===== src/rtl/read_line_ctrl_pkg.sv =====
// Shared types and layout constants for the line-buffer read controller.
package read_line_ctrl_pkg;

   localparam int DEF_CHAR_WIDTH  = 11;
   localparam int DEF_LINE_WIDTH  = 3;

   // rd_ptr = {line, char}: char index sits in the low bits, line index above it
   localparam int RD_PTR_CHAR_LSB = 0;

   function automatic int rd_ptr_line_lsb(input int char_width);
      return RD_PTR_CHAR_LSB + char_width;
   endfunction

   typedef enum logic {
      ST_IDLE = 1'b0,
      ST_READ = 1'b1
   } state_t;

endpackage


===== src/rtl/read_line_ctrl_rd_ptr_gen.sv =====
// Line/char counter pair that forms the buffer read address.
module rd_ptr_gen #(
   parameter int CHAR_WIDTH = 11,
   parameter int LINE_WIDTH = 3
) (
   input  logic                  i_clk,
   input  logic                  i_rst,
   input  logic                  i_char_inc,
   input  logic                  i_newline,
   output logic [CHAR_WIDTH-1:0] o_char,
   output logic [LINE_WIDTH-1:0] o_line
);

   logic [CHAR_WIDTH-1:0] r_char;
   logic [LINE_WIDTH-1:0] r_line;

   always_ff @(posedge i_clk) begin
      if (i_rst) begin
         r_char <= '0;
         r_line <= '0;
      end else if (i_newline) begin
         r_char <= '0;
         r_line <= r_line + 1'b1;
      end else if (i_char_inc) begin
         r_char <= r_char + 1'b1;
      end
   end

   assign o_char = r_char;
   assign o_line = r_line;

endmodule


===== src/rtl/read_line_ctrl.sv =====
// Reads committed lines out of a line buffer beat by beat with valid/ready backpressure.
// Optional line drop (rd_drop/out_drop) is built when RD_LINE_DROP_EN is defined.
module read_line_ctrl
   import read_line_ctrl_pkg::*;
#(
   parameter int CHAR_WIDTH = DEF_CHAR_WIDTH,
   parameter int LINE_WIDTH = DEF_LINE_WIDTH
) (
   input  logic                           clk,
   input  logic                           rst,
   input  logic                           wr_line_done,
   input  logic [CHAR_WIDTH-1:0]          wr_line_len_m1,
   output logic [LINE_WIDTH+CHAR_WIDTH-1:0] rd_ptr,
   output logic                           rd_en,
   output logic                           out_valid,
   output logic                           out_last,
   input  logic                           out_ready,
`ifdef RD_LINE_DROP_EN
   input  logic                           rd_drop,
   output logic                           out_drop,
`endif
   output logic                           buf_full,
   output logic [LINE_WIDTH:0]            lines_used,
   output logic                           err_ovf
);

   localparam int NLINES = 2**LINE_WIDTH;
   localparam logic [LINE_WIDTH:0] FULL_CNT = {1'b1, {LINE_WIDTH{1'b0}}};

   state_t                r_state, w_state_nxt;
   logic [CHAR_WIDTH-1:0] r_len [NLINES];
   logic [CHAR_WIDTH-1:0] r_rem;
   logic [LINE_WIDTH-1:0] r_wr_line_ptr;
   logic [LINE_WIDTH:0]   r_lines_used;
   logic                  r_err_ovf, r_out_valid, r_out_last;
   logic [CHAR_WIDTH-1:0] w_char;
   logic [LINE_WIDTH-1:0] w_line;
   logic                  w_full, w_commit, w_issue, w_last, w_load;
   logic                  w_char_inc, w_newline, w_drop;

`ifdef RD_LINE_DROP_EN
   assign w_drop   = (r_state == ST_READ) && rd_drop;
   assign out_drop = w_drop;
`else
   assign w_drop   = 1'b0;
`endif

   assign w_full     = (r_lines_used == FULL_CNT);
   assign w_commit   = wr_line_done && !w_full;
   assign w_last     = (r_rem == '0);
   assign w_char_inc = w_issue && !w_last;
   assign w_newline  = (w_issue && w_last) || w_drop;

   always_comb begin
      w_state_nxt = r_state;
      w_issue     = 1'b0;
      w_load      = 1'b0;
      case (r_state)
         ST_IDLE: begin
            if (r_lines_used != '0) begin
               w_state_nxt = ST_READ;
               w_load      = 1'b1;
            end
         end
         ST_READ: begin
            if (w_drop) begin
               w_state_nxt = ST_IDLE;
            end else begin
               w_issue = !r_out_valid || out_ready;
               if (w_issue && w_last) w_state_nxt = ST_IDLE;
            end
         end
         default: w_state_nxt = ST_IDLE;
      endcase
   end

   always_ff @(posedge clk) begin
      if (rst) begin
         r_state       <= ST_IDLE;
         r_wr_line_ptr <= '0;
         r_lines_used  <= '0;
         r_err_ovf     <= 1'b0;
         r_out_valid   <= 1'b0;
         r_out_last    <= 1'b0;
         r_rem         <= '0;
      end else begin
         r_state <= w_state_nxt;
         if (w_commit) r_wr_line_ptr <= r_wr_line_ptr + 1'b1;
         if (wr_line_done && w_full) r_err_ovf <= 1'b1;
         case ({w_commit, w_newline})
            2'b10:   r_lines_used <= r_lines_used + 1'b1;
            2'b01:   r_lines_used <= r_lines_used - 1'b1;
            default: r_lines_used <= r_lines_used;
         endcase
         // r_rem counts beats still to issue after the current one
         if (w_load)          r_rem <= r_len[w_line];
         else if (w_char_inc) r_rem <= r_rem - 1'b1;
         if (w_issue) begin
            r_out_valid <= 1'b1;
            r_out_last  <= w_last;
         end else if (out_ready) begin
            r_out_valid <= 1'b0;
            r_out_last  <= 1'b0;
         end
      end
   end

   // Length table carries no reset; entries are only read after being committed.
   always_ff @(posedge clk) begin
      if (w_commit) r_len[r_wr_line_ptr] <= wr_line_len_m1;
   end

   rd_ptr_gen #(
      .CHAR_WIDTH (CHAR_WIDTH),
      .LINE_WIDTH (LINE_WIDTH)
   ) u_rd_ptr_gen (
      .i_clk      (clk),
      .i_rst      (rst),
      .i_char_inc (w_char_inc),
      .i_newline  (w_newline),
      .o_char     (w_char),
      .o_line     (w_line)
   );

   assign rd_ptr[RD_PTR_CHAR_LSB +: CHAR_WIDTH]             = w_char;
   assign rd_ptr[rd_ptr_line_lsb(CHAR_WIDTH) +: LINE_WIDTH] = w_line;
   assign rd_en      = w_issue;
   assign out_valid  = r_out_valid;
   assign out_last   = r_out_last;
   assign buf_full   = w_full;
   assign lines_used = r_lines_used;
   assign err_ovf    = r_err_ovf;

endmodule


===== config.mk =====
export PLATFORM = asap7
export DESIGN_NAME = read_line_ctrl
export DESIGN_NICKNAME = d
export VERILOG_FILES = /design/src/rtl/read_line_ctrl_pkg.sv /design/src/rtl/read_line_ctrl_rd_ptr_gen.sv /design/src/rtl/read_line_ctrl.sv
export SDC_FILE = /design/constraint.sdc
export NUM_CORES = 1
export LEC_CHECK = 0
export ABC_AREA = 1
export BUFFER_PORTS_ARGS = -buffer_cell BUFx2_ASAP7_75t_R
export CORE_AREA = 0.5 0.5 14.9 15.1
export CORNER = BC
export DETAILED_ROUTE_END_ITERATION = 6
export DIE_AREA = 0 0 15.4 15.6
export HOLD_SLACK_MARGIN = 10.0
export PLACE_DENSITY = 0.74
export SLEW_MARGIN = 20
export SYNTH_ARGS = -nofsm -noshare
export SYNTH_HDL_FRONTEND = slang
export SYNTH_SLANG_ARGS = --single-unit

===== constraint.sdc =====
# times in ps, capacitances in fF
create_clock -name clk -period 460 [get_ports clk]
set_clock_uncertainty 10 [all_clocks]
set_input_delay 69 -clock clk [delete_from_list [all_inputs] [get_ports clk]]
set_output_delay 69 -clock clk [all_outputs]
set_load 2 [all_outputs]

## Word-level counts from Yosys, hierarchy flattened

Memory sizes are Yosys's and may differ from the RTL's. A register that Yosys moved wholly into a read port is not among the register bits.
Cells that the tools add are included.

| operators by class | value |
|---|---|
| bitwise operators | 1 |
| equality and inequality tests | 3 |
| reductions and logical operators | 15 |
| div/mod/pow operators | 0 |
| order comparisons | 0 |
| shift operators | 0 |
| $add $sub $neg | 6 |
| multiplexer cells | 15 |
| multiply operators | 0 |

Operator list:

| operator | number |
|---|---|
| $mux W11 | 2 |
| $add A11 B1 Y11 const B | 1 |
| $logic_not A11 Y1 | 1 |
| $sub A11 B1 Y11 const B | 1 |
| $mux W1 | 9 |
| $pmux W4 S2 | 1 |
| $add A3 B1 Y3 const B | 2 |
| $mux W3 | 2 |
| $reduce_bool A2 Y1 | 3 |
| $logic_and A1 B1 Y1 | 5 |
| $add A4 B1 Y4 const B | 1 |
| $eq A4 B4 Y1 const B | 1 |
| $reduce_bool A4 Y1 | 1 |
| $sub A4 B1 Y4 const B | 1 |
| $logic_not A1 Y1 | 3 |
| $eq A2 B1 Y1 const B | 1 |
| $eq A2 B2 Y1 const B | 1 |
| $pmux W1 S2 | 1 |
| $reduce_or A2 Y1 | 1 |
| $logic_or A1 B1 Y1 | 1 |
| $not A1 Y1 | 1 |

| word-level totals | value |
|---|---|
| memories | 1 |
| word-level logic and storage cells | 50 |
| memory bits (writable) | 88 |
| bits in latches | 0 |
| bits in read-only memories | 0 |
| bits in registers | 36 |

Memories:

| name | depth | bits a word | read ports | clocked after Yosys merged registers in | write ports | line | RTL |
|---|---|---|---|---|---|---|---|
| r_len | 8 | 11 | 1 | 1 | 1 | read_line_ctrl.sv:31 | `logic [CHAR_WIDTH-1:0] r_len [NLINES];` |

## Longest topological paths before layout

Gate-level depths: netlist of the first run.

| logic depth | value |
|---|---|
| word-level depth | 6 |
| depth in mapped cells | 12 |
| gate-level depth less buffers | 12 |

## Hierarchy

A second synthesis of the first run with hierarchy kept.

| unflattened totals | value |
|---|---|
| cell total of the unflattened synthesis | 683 |
| area total of the unflattened synthesis | 87.524 sq um |

Modules (own cells, without submodules):

| module | times used | cells each | area an instance (sq um) |
|---|---|---|---|
| read_line_ctrl | 1 | 603 | 77.201 |
| rd_ptr_gen | 1 | 80 | 10.323 |

## Worst setup path before layout of the first run

Ideal clock, no wire load.

| timing | value |
|---|---|
| path type | register to register |
| from | reg r_rem[0] |
| to | reg r_lines_used[2] (netlist: lines_used[2]) |
| arrival | 240.9 ps |
| data required time | 434.8 ps |
| cell stages (with the launch flop) | 13 |
| setup time | 15.2 ps |
| path slack | 193.9 ps |
| path through | DFFHQNx1 > NAND2x2 > NOR2x2 > NAND2x1 > OR3x1 > NOR2x1 > AND3x1 > FAx1 > XOR2x2 > INVx1 > AO21x1 > OA21x2 > NOR2x1 |

| on the way | value |
|---|---|
| longest elaborated chain between the ends | 4 |
| elaborated cells on any way between the ends | 6 |
| classes of those cells | 2 x eq/ne; 1 x mux; 3 x reduce/logical |

RTL lines:

| what | line | RTL |
|---|---|---|
| start, declared | read_line_ctrl.sv:32 | `logic [CHAR_WIDTH-1:0] r_rem;` |
| start signal, assigned | read_line_ctrl.sv:96 | `if (w_load) r_rem <= r_len[w_line];` |
| start signal, assigned | read_line_ctrl.sv:97 | `else if (w_char_inc) r_rem <= r_rem - 1'b1;` |
| $logic_not A11 Y1 (*) | read_line_ctrl.sv:50 | `assign w_last = (r_rem == '0);` |
| $logic_and A1 B1 Y1 (*) | read_line_ctrl.sv:52 | `assign w_newline = (w_issue && w_last) \|\| w_drop;` |
| $eq A2 B1 Y1 or $eq A2 B2 Y1 (tied branches) | read_line_ctrl.sv:90 | `case ({w_commit, w_newline})` |
| $pmux W4 S2 or $reduce_bool A2 Y1 (tied branches) | - |  |
| end signal, assigned | read_line_ctrl.sv:91 | `2'b10: r_lines_used <= r_lines_used + 1'b1;` |
| end signal, assigned | read_line_ctrl.sv:92 | `2'b01: r_lines_used <= r_lines_used - 1'b1;` |
| end signal, assigned | read_line_ctrl.sv:93 | `default: r_lines_used <= r_lines_used;` |
| end, declared | read_line_ctrl.sv:34 | `logic [LINE_WIDTH:0] r_lines_used;` |

Every way passes the cells marked *; elsewhere a longest branch is shown, timed or not.
A chain may end at the register's enable or synchronous reset.

==> results of run 1 <==
## cells in the final DEF, fill, tap and decap left out, types with 2 or more instances in the layout
cell	n
BUFx12	4
DFFHQNx1	127
OA21x2	84
INVx2	4
NAND2x1	89
AO22x1	2
XOR2x2	9
NAND2x2	7
NAND3x1	2
NOR2x1	70
AOI21x1	22
AND2x2	16
AND3x4	2
BUFx4f	3
BUFx10	16
INVx1	64
AO21x1	121
BUFx2	39
NOR2x2	3
AND3x1	21
INVx5	2
NOR3x1	4
AOI221x1	2
OAI21x1	21
INVx3	4
## cell type report
cell class              instances  share of cell area (%)
repair buffers                 39                   2.942
flip-flops and latches        127                   37.18
clock buffers                  27                   5.255
clock inverters                 5                  0.4245
inverters                      70                   3.206
well taps                     106                   3.103
multi-input cells             485                   47.88
## final timing paths
path,start,endpoint,slack (ps),cells after the start
setup / recovery,register,r_rem[9],169,8
hold reg to reg,u_rd_ptr_gen.o_line[2],u_rd_ptr_gen.o_line[2],34,1
setup reg to reg,register,r_rem[9],169,8
hold / removal,wr_line_len_m1[3],r_len[3][3],18,2
## sequential cells by signal, indices dropped and copies added, names as in the netlist, named ones only
register / count
r_rem: 11
u_rd_ptr_gen.o_char: 11
out_last: 1
out_valid: 1
u_rd_ptr_gen.o_line: 3
r_wr_line_ptr: 3
err_ovf: 1
lines_used: 4
r_len: 88
r_state: 1
## per-stage QoR
step / cells / util (%) / hold WS, ps / area [sq um]
final: 859 / 48.64 / 18.48 / 99.60
after detailed placement: 827 / 45.87 / 33.97 / 93.94
after global placement: 827 / 45.87 / 33.70 / 93.94
after CTS: 859 / 48.64 / 16.61 / 99.60
after global routing: 859 / 48.64 / 16.09 / 99.60
after floorplan: 718 / - / 31.69 / 90.99
## worst max-delay path, delay by kind of cell, from the launching register on
kind / cells / cell delay [ps]
AND/OR/NAND/NOR: 3 / 31
flip-flops: 1 / 86
AO/OA/AOI/OAI: 4 / 66
buffers and inverters: 1 / 82
## layer usage
metal  vias up  track usage, %  routed length, um
M7           -               0                  0
M3         230           14.71                706
M1        2398               -                  -
M4          28           2.112                113
M5           0           2.252                 24
M2        3222           20.64                690
M6           0               0                  0
## kinds of logic (layout without fill, tap and decap cells)
| family | Yosys count | in the layout | synth area share [%] |
|---|---|---|---|
| adder cells (fa/ha/maj) | 1 | 1 | 0.2243 |
| AO/OA/AOI/OAI | 255 | 255 | 27.74 |
| buffers and inverters | 106 | 141 | 6.890 |
| flip-flops | 127 | 127 | 40.70 |
| XOR/XNOR | 9 | 9 | 1.586 |
| AND/OR/NAND/NOR | 220 | 220 | 22.86 |
## power breakdown
part           switching (mW)  internal [mW]  leakage (nW)  total, mW
sequential             0.0839          0.609          18.8      0.693
clock                   0.175          0.319          5.23      0.494
combinational           0.286          0.279          38.9      0.565
total                   0.545           1.21          62.9       1.75
==> impl_metrics.tcl, run 1 <==
set metrics [dict create \
    cap_violations 0 \
    drt_iter0_drc 108 \
    cts-resized-gates 0 \
    p_leak_nw 62.90 \
    startpoint_type "register" \
    netlist_top_cells_area "DFFHQNx1 (41%), AO21x1 (12%), OA21x2 (9.4%), NAND2x1 (8.6%), NOR2x1 (6.7%)" \
    cts_buffer_depth 2 \
    synth_fp_nets 734 \
    crit_path_max_incr_delay_ps 86 \
    globalRouteOverflowTotal 0 \
    fin_crit_ps 290.6 \
    cts_tree "done" \
    io_pins 38 \
    crit_required_ps 502 \
    ff_latch_area_sq_um 37.03 \
    synth.most_common_cell "DFFHQNx1" \
    wl_per_cell_um 1.787 \
    irDropWorstVdd_mv 4.752 \
    die-width_um 15.40 \
    rsz0062_at_grt "false" \
    fillers 1035 \
    syn_avg_cell_area_sq_um 0.1267 \
    yosysWarnings 1 \
    numClockSinks 127 \
    async_flop_share_pct 0 \
    setup_violations 0 \
    fin_tns_setup_ps 0 \
    final.period_utilization_pct 63.18 \
    grt_pass1_wl_um 2530 \
    drc 0 \
    drive_above_1_share_pct 27.09 \
    total_power_mw 1.753 \
    slew_headroom_pct 46.15 \
    power_density_nw_per_um2 17600 \
    setup_slack_ps 169.4 \
    path_clk_slew_ps 12 \
    synthDistinctLibCells 35 \
    synthTopCellsByCount "DFFHQNx1 (127), AO21x1 (121), NAND2x1 (89)" \
    crit_fanout 23 \
    critPathSlowestCell "DFFHQNx1" \
    vias 5878 \
    yosysSeqAreaShare_pct 40.70 \
    fp.coreArea_sq_um 204.8 \
    synth_seq_cells 127 \
    ant_nets 0 \
    syn_inst 718 \
    multi_input_area_sq_um 47.69 \
    post-place-ws_ps 167.9 \
    crit_chain "INVx1 > AO21x1 > AO21x1 > NAND2x1 > OAI21x1 > NOR2x1 > NOR2x1 > AOI21x1" \
    hpwl_um 1032 \
    nNetsFinal 756 \
    path_class "register to register" \
    synth_area_sq_um 90.99 \
    yosys.area.top_type "DFFHQNx1" \
    grt_max_degree 39 \
    outcome "finished clean" \
    buffer_ports.inserted 37 \
    clk_latency_ps 62 \
    end_kind "register" \
    rows 53 \
    first_pass_iters 4 \
    timing.fmax_mhz 3441 \
    syn2layout_area_growth_pct 9.453 \
    viasPerCell 6.843 \
    die_y_um 15.60 \
    synth_top_area_share_pct 40.70 \
    hold_viol 0 \
    die-area_sq_um 240.2 \
    track_usage_pct 8.091 \
    cts_buffers 17 \
    maxSlewViolCount 0 \
    cts_setup_buffers 0 \
    crit_arrival_ps 332 \
    diodes 0 \
    htreeDepth 4 \
    synthFlopType "DFFHQNx1" \
    grt_pass1_vias 5248 \
    initial_core_util_pct 44.44 \
    wl_um 1535 \
    cts_hold_buf 0 \
    worstMarginPinSlew_ps 172.3 \
    root_buffer "BUFx4" \
    hold_path.class "input port to register" \
    place_congestion 0.5347 \
]
Power figures use the tool's default switching activity.
==> run 2: changes to the inputs <==
--- a/config.mk
+++ b/config.mk
@@ -5,14 +5,14 @@
 export SDC_FILE = /design/constraint.sdc
 export NUM_CORES = 1
 export LEC_CHECK = 0
-export ABC_AREA = 1
+export ABC_AREA = 0
 export BUFFER_PORTS_ARGS = -buffer_cell BUFx2_ASAP7_75t_R
-export CORE_AREA = 0.5 0.5 14.9 15.1
+export CORE_AREA = 0.5 0.5 14.6 14.8
 export CORNER = BC
 export DETAILED_ROUTE_END_ITERATION = 6
-export DIE_AREA = 0 0 15.4 15.6
+export DIE_AREA = 0 0 15.1 15.3
 export HOLD_SLACK_MARGIN = 10.0
-export PLACE_DENSITY = 0.74
+export PLACE_DENSITY = 0.76
 export SLEW_MARGIN = 20
 export SYNTH_ARGS = -nofsm -noshare
 export SYNTH_HDL_FRONTEND = slang
==> constraint.sdc (replaced) <==
# times in ps, capacitances in fF
create_clock -name clk -period 238 [get_ports clk]
set_clock_uncertainty 10 [all_clocks]
set_input_delay 35.7 -clock clk [delete_from_list [all_inputs] [get_ports clk]]
set_output_delay 35.7 -clock clk [all_outputs]
set_load 2 [all_outputs]
==> run 2 against run 1 <==
Against the previous run:
- clock power rose by 75%
- area after synthesis fell by 4.3%
- sequential power rose by 96%
- synthesized cell count fell by 7.2%
- routed wire length rose by 7.4%
- critical path depth fell by 3
- sequential share of layout area fell by 0.34 points
- global-route usage rose by 1.1 points
- utilization rose by 2.4 points
- critical path type is now register to output port
- critical endpoint is now rd_en
- largest power group unchanged
==> impl_metrics.tcl, run 2 <==
set metrics [dict create \
    maxSlewViolCount 0 \
    fin_crit_ps 227.5 \
    globalRouteOverflowTotal 0 \
    m3_length_um 828 \
    synth_seq_cells 127 \
    track_usage_pct 9.155 \
    worstMarginPinSlew_ps 94.66 \
    fin_tns_setup_ps 0 \
    slew_headroom_pct 70.42 \
    fillers 906 \
    rows 52 \
    syn_avg_cell_area_sq_um 0.1307 \
    synth.most_common_cell "DFFHQNx1" \
    hold_viol 0 \
    netlist_top_cells_area "DFFHQNx1 (43%), NAND2x1 (10%), AO21x1 (6.8%), NOR2x1 (6.4%), OA21x2 (4.9%)" \
    initial_core_util_pct 44.17 \
    setup_violations 0 \
    grt_max_degree 51 \
    die-width_um 15.10 \
    synth_area_sq_um 87.07 \
    seqPwrFrac_pct 40.2 \
    synthDistinctLibCells 38 \
    irDropWorstVdd_mv 9.419 \
    cpLargestDelayFamily "buffers and inverters" \
    p_int_mw 2.373 \
    cts_buffer_depth 2 \
    timing.fmax_mhz 4396 \
    holdPathEnd "r_len[5][6]" \
    p_leak_nw 65.39 \
    htreeDepth 4 \
    path_clk_slew_ps 11 \
    wl_um 1649 \
    p_sw_mw 1.012 \
    buffer_ports.inserted 37 \
    yosysWarnings 1 \
    cts_tree "done" \
    synthTopCellsByCount "DFFHQNx1 (127), NAND2x1 (101), AO21x1 (68)" \
    drc 0 \
    netSwitchingFraction_pct 29.90 \
    diodes 0 \
    crit_path_max_incr_delay_ps 48 \
    startpoint_type "register" \
    min_from "wr_line_len_m1[6]" \
    yosys.area.top_type "DFFHQNx1" \
    worst-path-buf-inv 4 \
    hold_path.class "input port to register" \
    end_kind "output port" \
    p_clk_share_pct 25.5 \
    cts_buffers 17 \
    syn2layout_area_growth_pct 15.47 \
    path_class "register to output port" \
    synth_top_area_share_pct 42.53 \
    crit_fanout 6 \
    drt_iter0_drc 127 \
    drive_above_1_share_pct 35.03 \
    hpwl_um 1090 \
    syn_inst 666 \
    reg2reg_slack_ps 16 \
    wl_per_cell_um 1.898 \
    crit_arrival_ps 182 \
    r2r-end "lines_used[2]" \
    rr_startpoint "r_rem[6]" \
    fin_hold_ws_ps 11.45 \
    grt_pass1_vias 5668 \
    first_pass_iters 4 \
    final_common_cell "DFFHQNx1" \
    die-area_sq_um 231.0 \
    power_density_nw_per_um2 33660 \
    hold_depth 4 \
    crit_required_ps 192 \
    grt_pass1_wl_um 2710 \
    place_congestion 0.5357 \
    synthFlopType "DFFHQNx1" \
    nNetsFinal 770 \
    numClockSinks 127 \
    largest_reg_flops 88 \
    reg2regPathDepth 6 \
    final.period_utilization_pct 95.59 \
    synth_fp_nets 682 \
    ant_nets 0 \
    critPathLaunch "r_state" \
    async_flop_share_pct 0 \
    die_y_um 15.30 \
    crit_chain "INVx2 > NAND2x1 > INVx1 > BUFx3 > BUFx2" \
    outcome "finished clean" \
    io_pins 38 \
    clk_latency_ps 61 \
    fp.coreArea_sq_um 197.1 \
    cap_violations 0 \
    pwr-share-comb_pct 34.2 \
    viasPerCell 6.936 \
    largest-register "r_len" \
    rsz0062_at_grt "false" \
    critPathSlowestCell "DFFHQNx2" \
    wl_m4_um 142 \
    drt-m2-wl_um 660 \
    root_buffer "BUFx4" \
    final_util_pct 51.01 \
    mostFrequentLayoutCells "DFFHQNx1 (126), NAND2x1 (101), BUFx2 (76)" \
    vias 6027 \
    cts_setup_buffers 0 \
    yosysSeqAreaShare_pct 42.53 \
]
-- run 2: cell count changes after synthesis, moves of 10 or more --
cell     previous run  this run
NAND2x1            89       101
AND4x1              0        13
OA211x2             1        28
OR3x1               1        11
AOI21x1            22         5
OA21x2             84        42
OAI21x1            21         7
AO21x1            121        68
XNOR2x2             0        14
-- run 2: routing by layer --
layer | track usage, % | up-vias | part of all wire [%]
M1 | - | 2432 | -
M2 | 21.53 | 3274 | 40
M3 | 18.75 | 296 | 50
M4 | 2.261 | 25 | 8.6
M5 | 1.873 | 0 | 1.1
M6 | 0 | 0 | 0
M7 | 0 | - | 0
-- run 2: cell type report --
type	count	area, sq um	share of cell area [%]
multi-input combinational	446	44.48	44.24
sequential	127	37.05	36.85
timing repair buffer	106	8.486	8.440
clock buffer	27	4.797	4.771
tap	104	3.033	3.016
inverter	56	2.479	2.465
clock inverter	3	0.2187	0.2175
-- run 2: kinds of logic after synthesis --
family                   Yosys count  synth area share [%]
XOR/XNOR                          17                 3.148
adder cells (fa/ha/maj)            1                0.2344
AO/OA/AOI/OAI                    170                 20.73
buffers and inverters             93                 6.380
flip-flops                       127                 42.53
AND/OR/NAND/NOR                  258                 26.98
-- run 2: worst min-delay path, delay by kind of cell --
family                 cells  cell delay, ps
buffers and inverters      3              40
AO/OA/AOI/OAI              1              17
-- run 2: what timing repair did --
action,in CTS,in global routing
endpoints found under the setup margin,1,1
hold endpoints to repair,101,13
pin swaps,0,0
resized for setup,1,1
hold buffers,33,4
-- run 2: worst max path at each step --
stage               endpoint  slack [ps]  cells past startpoint
2_1_floorplan  lines_used[2]          11                      8
3_3_place_gp   lines_used[2]          21                      6
3_5_place_dp        r_rem[2]          19                      5
4_1_cts                rd_en           5                      5
5_1_grt                rd_en           2                      5
6_report               rd_en          11                      5
-- run 2: power by group through the flow --
stage	Combinational [mW]	Clock (mW)	Sequential, mW
after floorplan	0.995	0	1.38
after detailed placement	1.13	0	1.38
after global placement	1.12	0	1.38
final	1.16	0.865	1.36
after global routing	1.21	0.898	1.37
after CTS	1.15	0.871	1.36
-- run 2: stage by stage --
stage               cell area (sq um)  setup slack (ps)  instances  power [mW]
detailed placement              92.80             18.54        802       2.514
global placement                92.80             20.79        802       2.495
global route                    100.5             1.571        869       3.483
floorplan                       87.07             10.85        666       2.375
finish                          100.5             10.50        869       3.385
CTS                             100.2             5.411        865       3.385
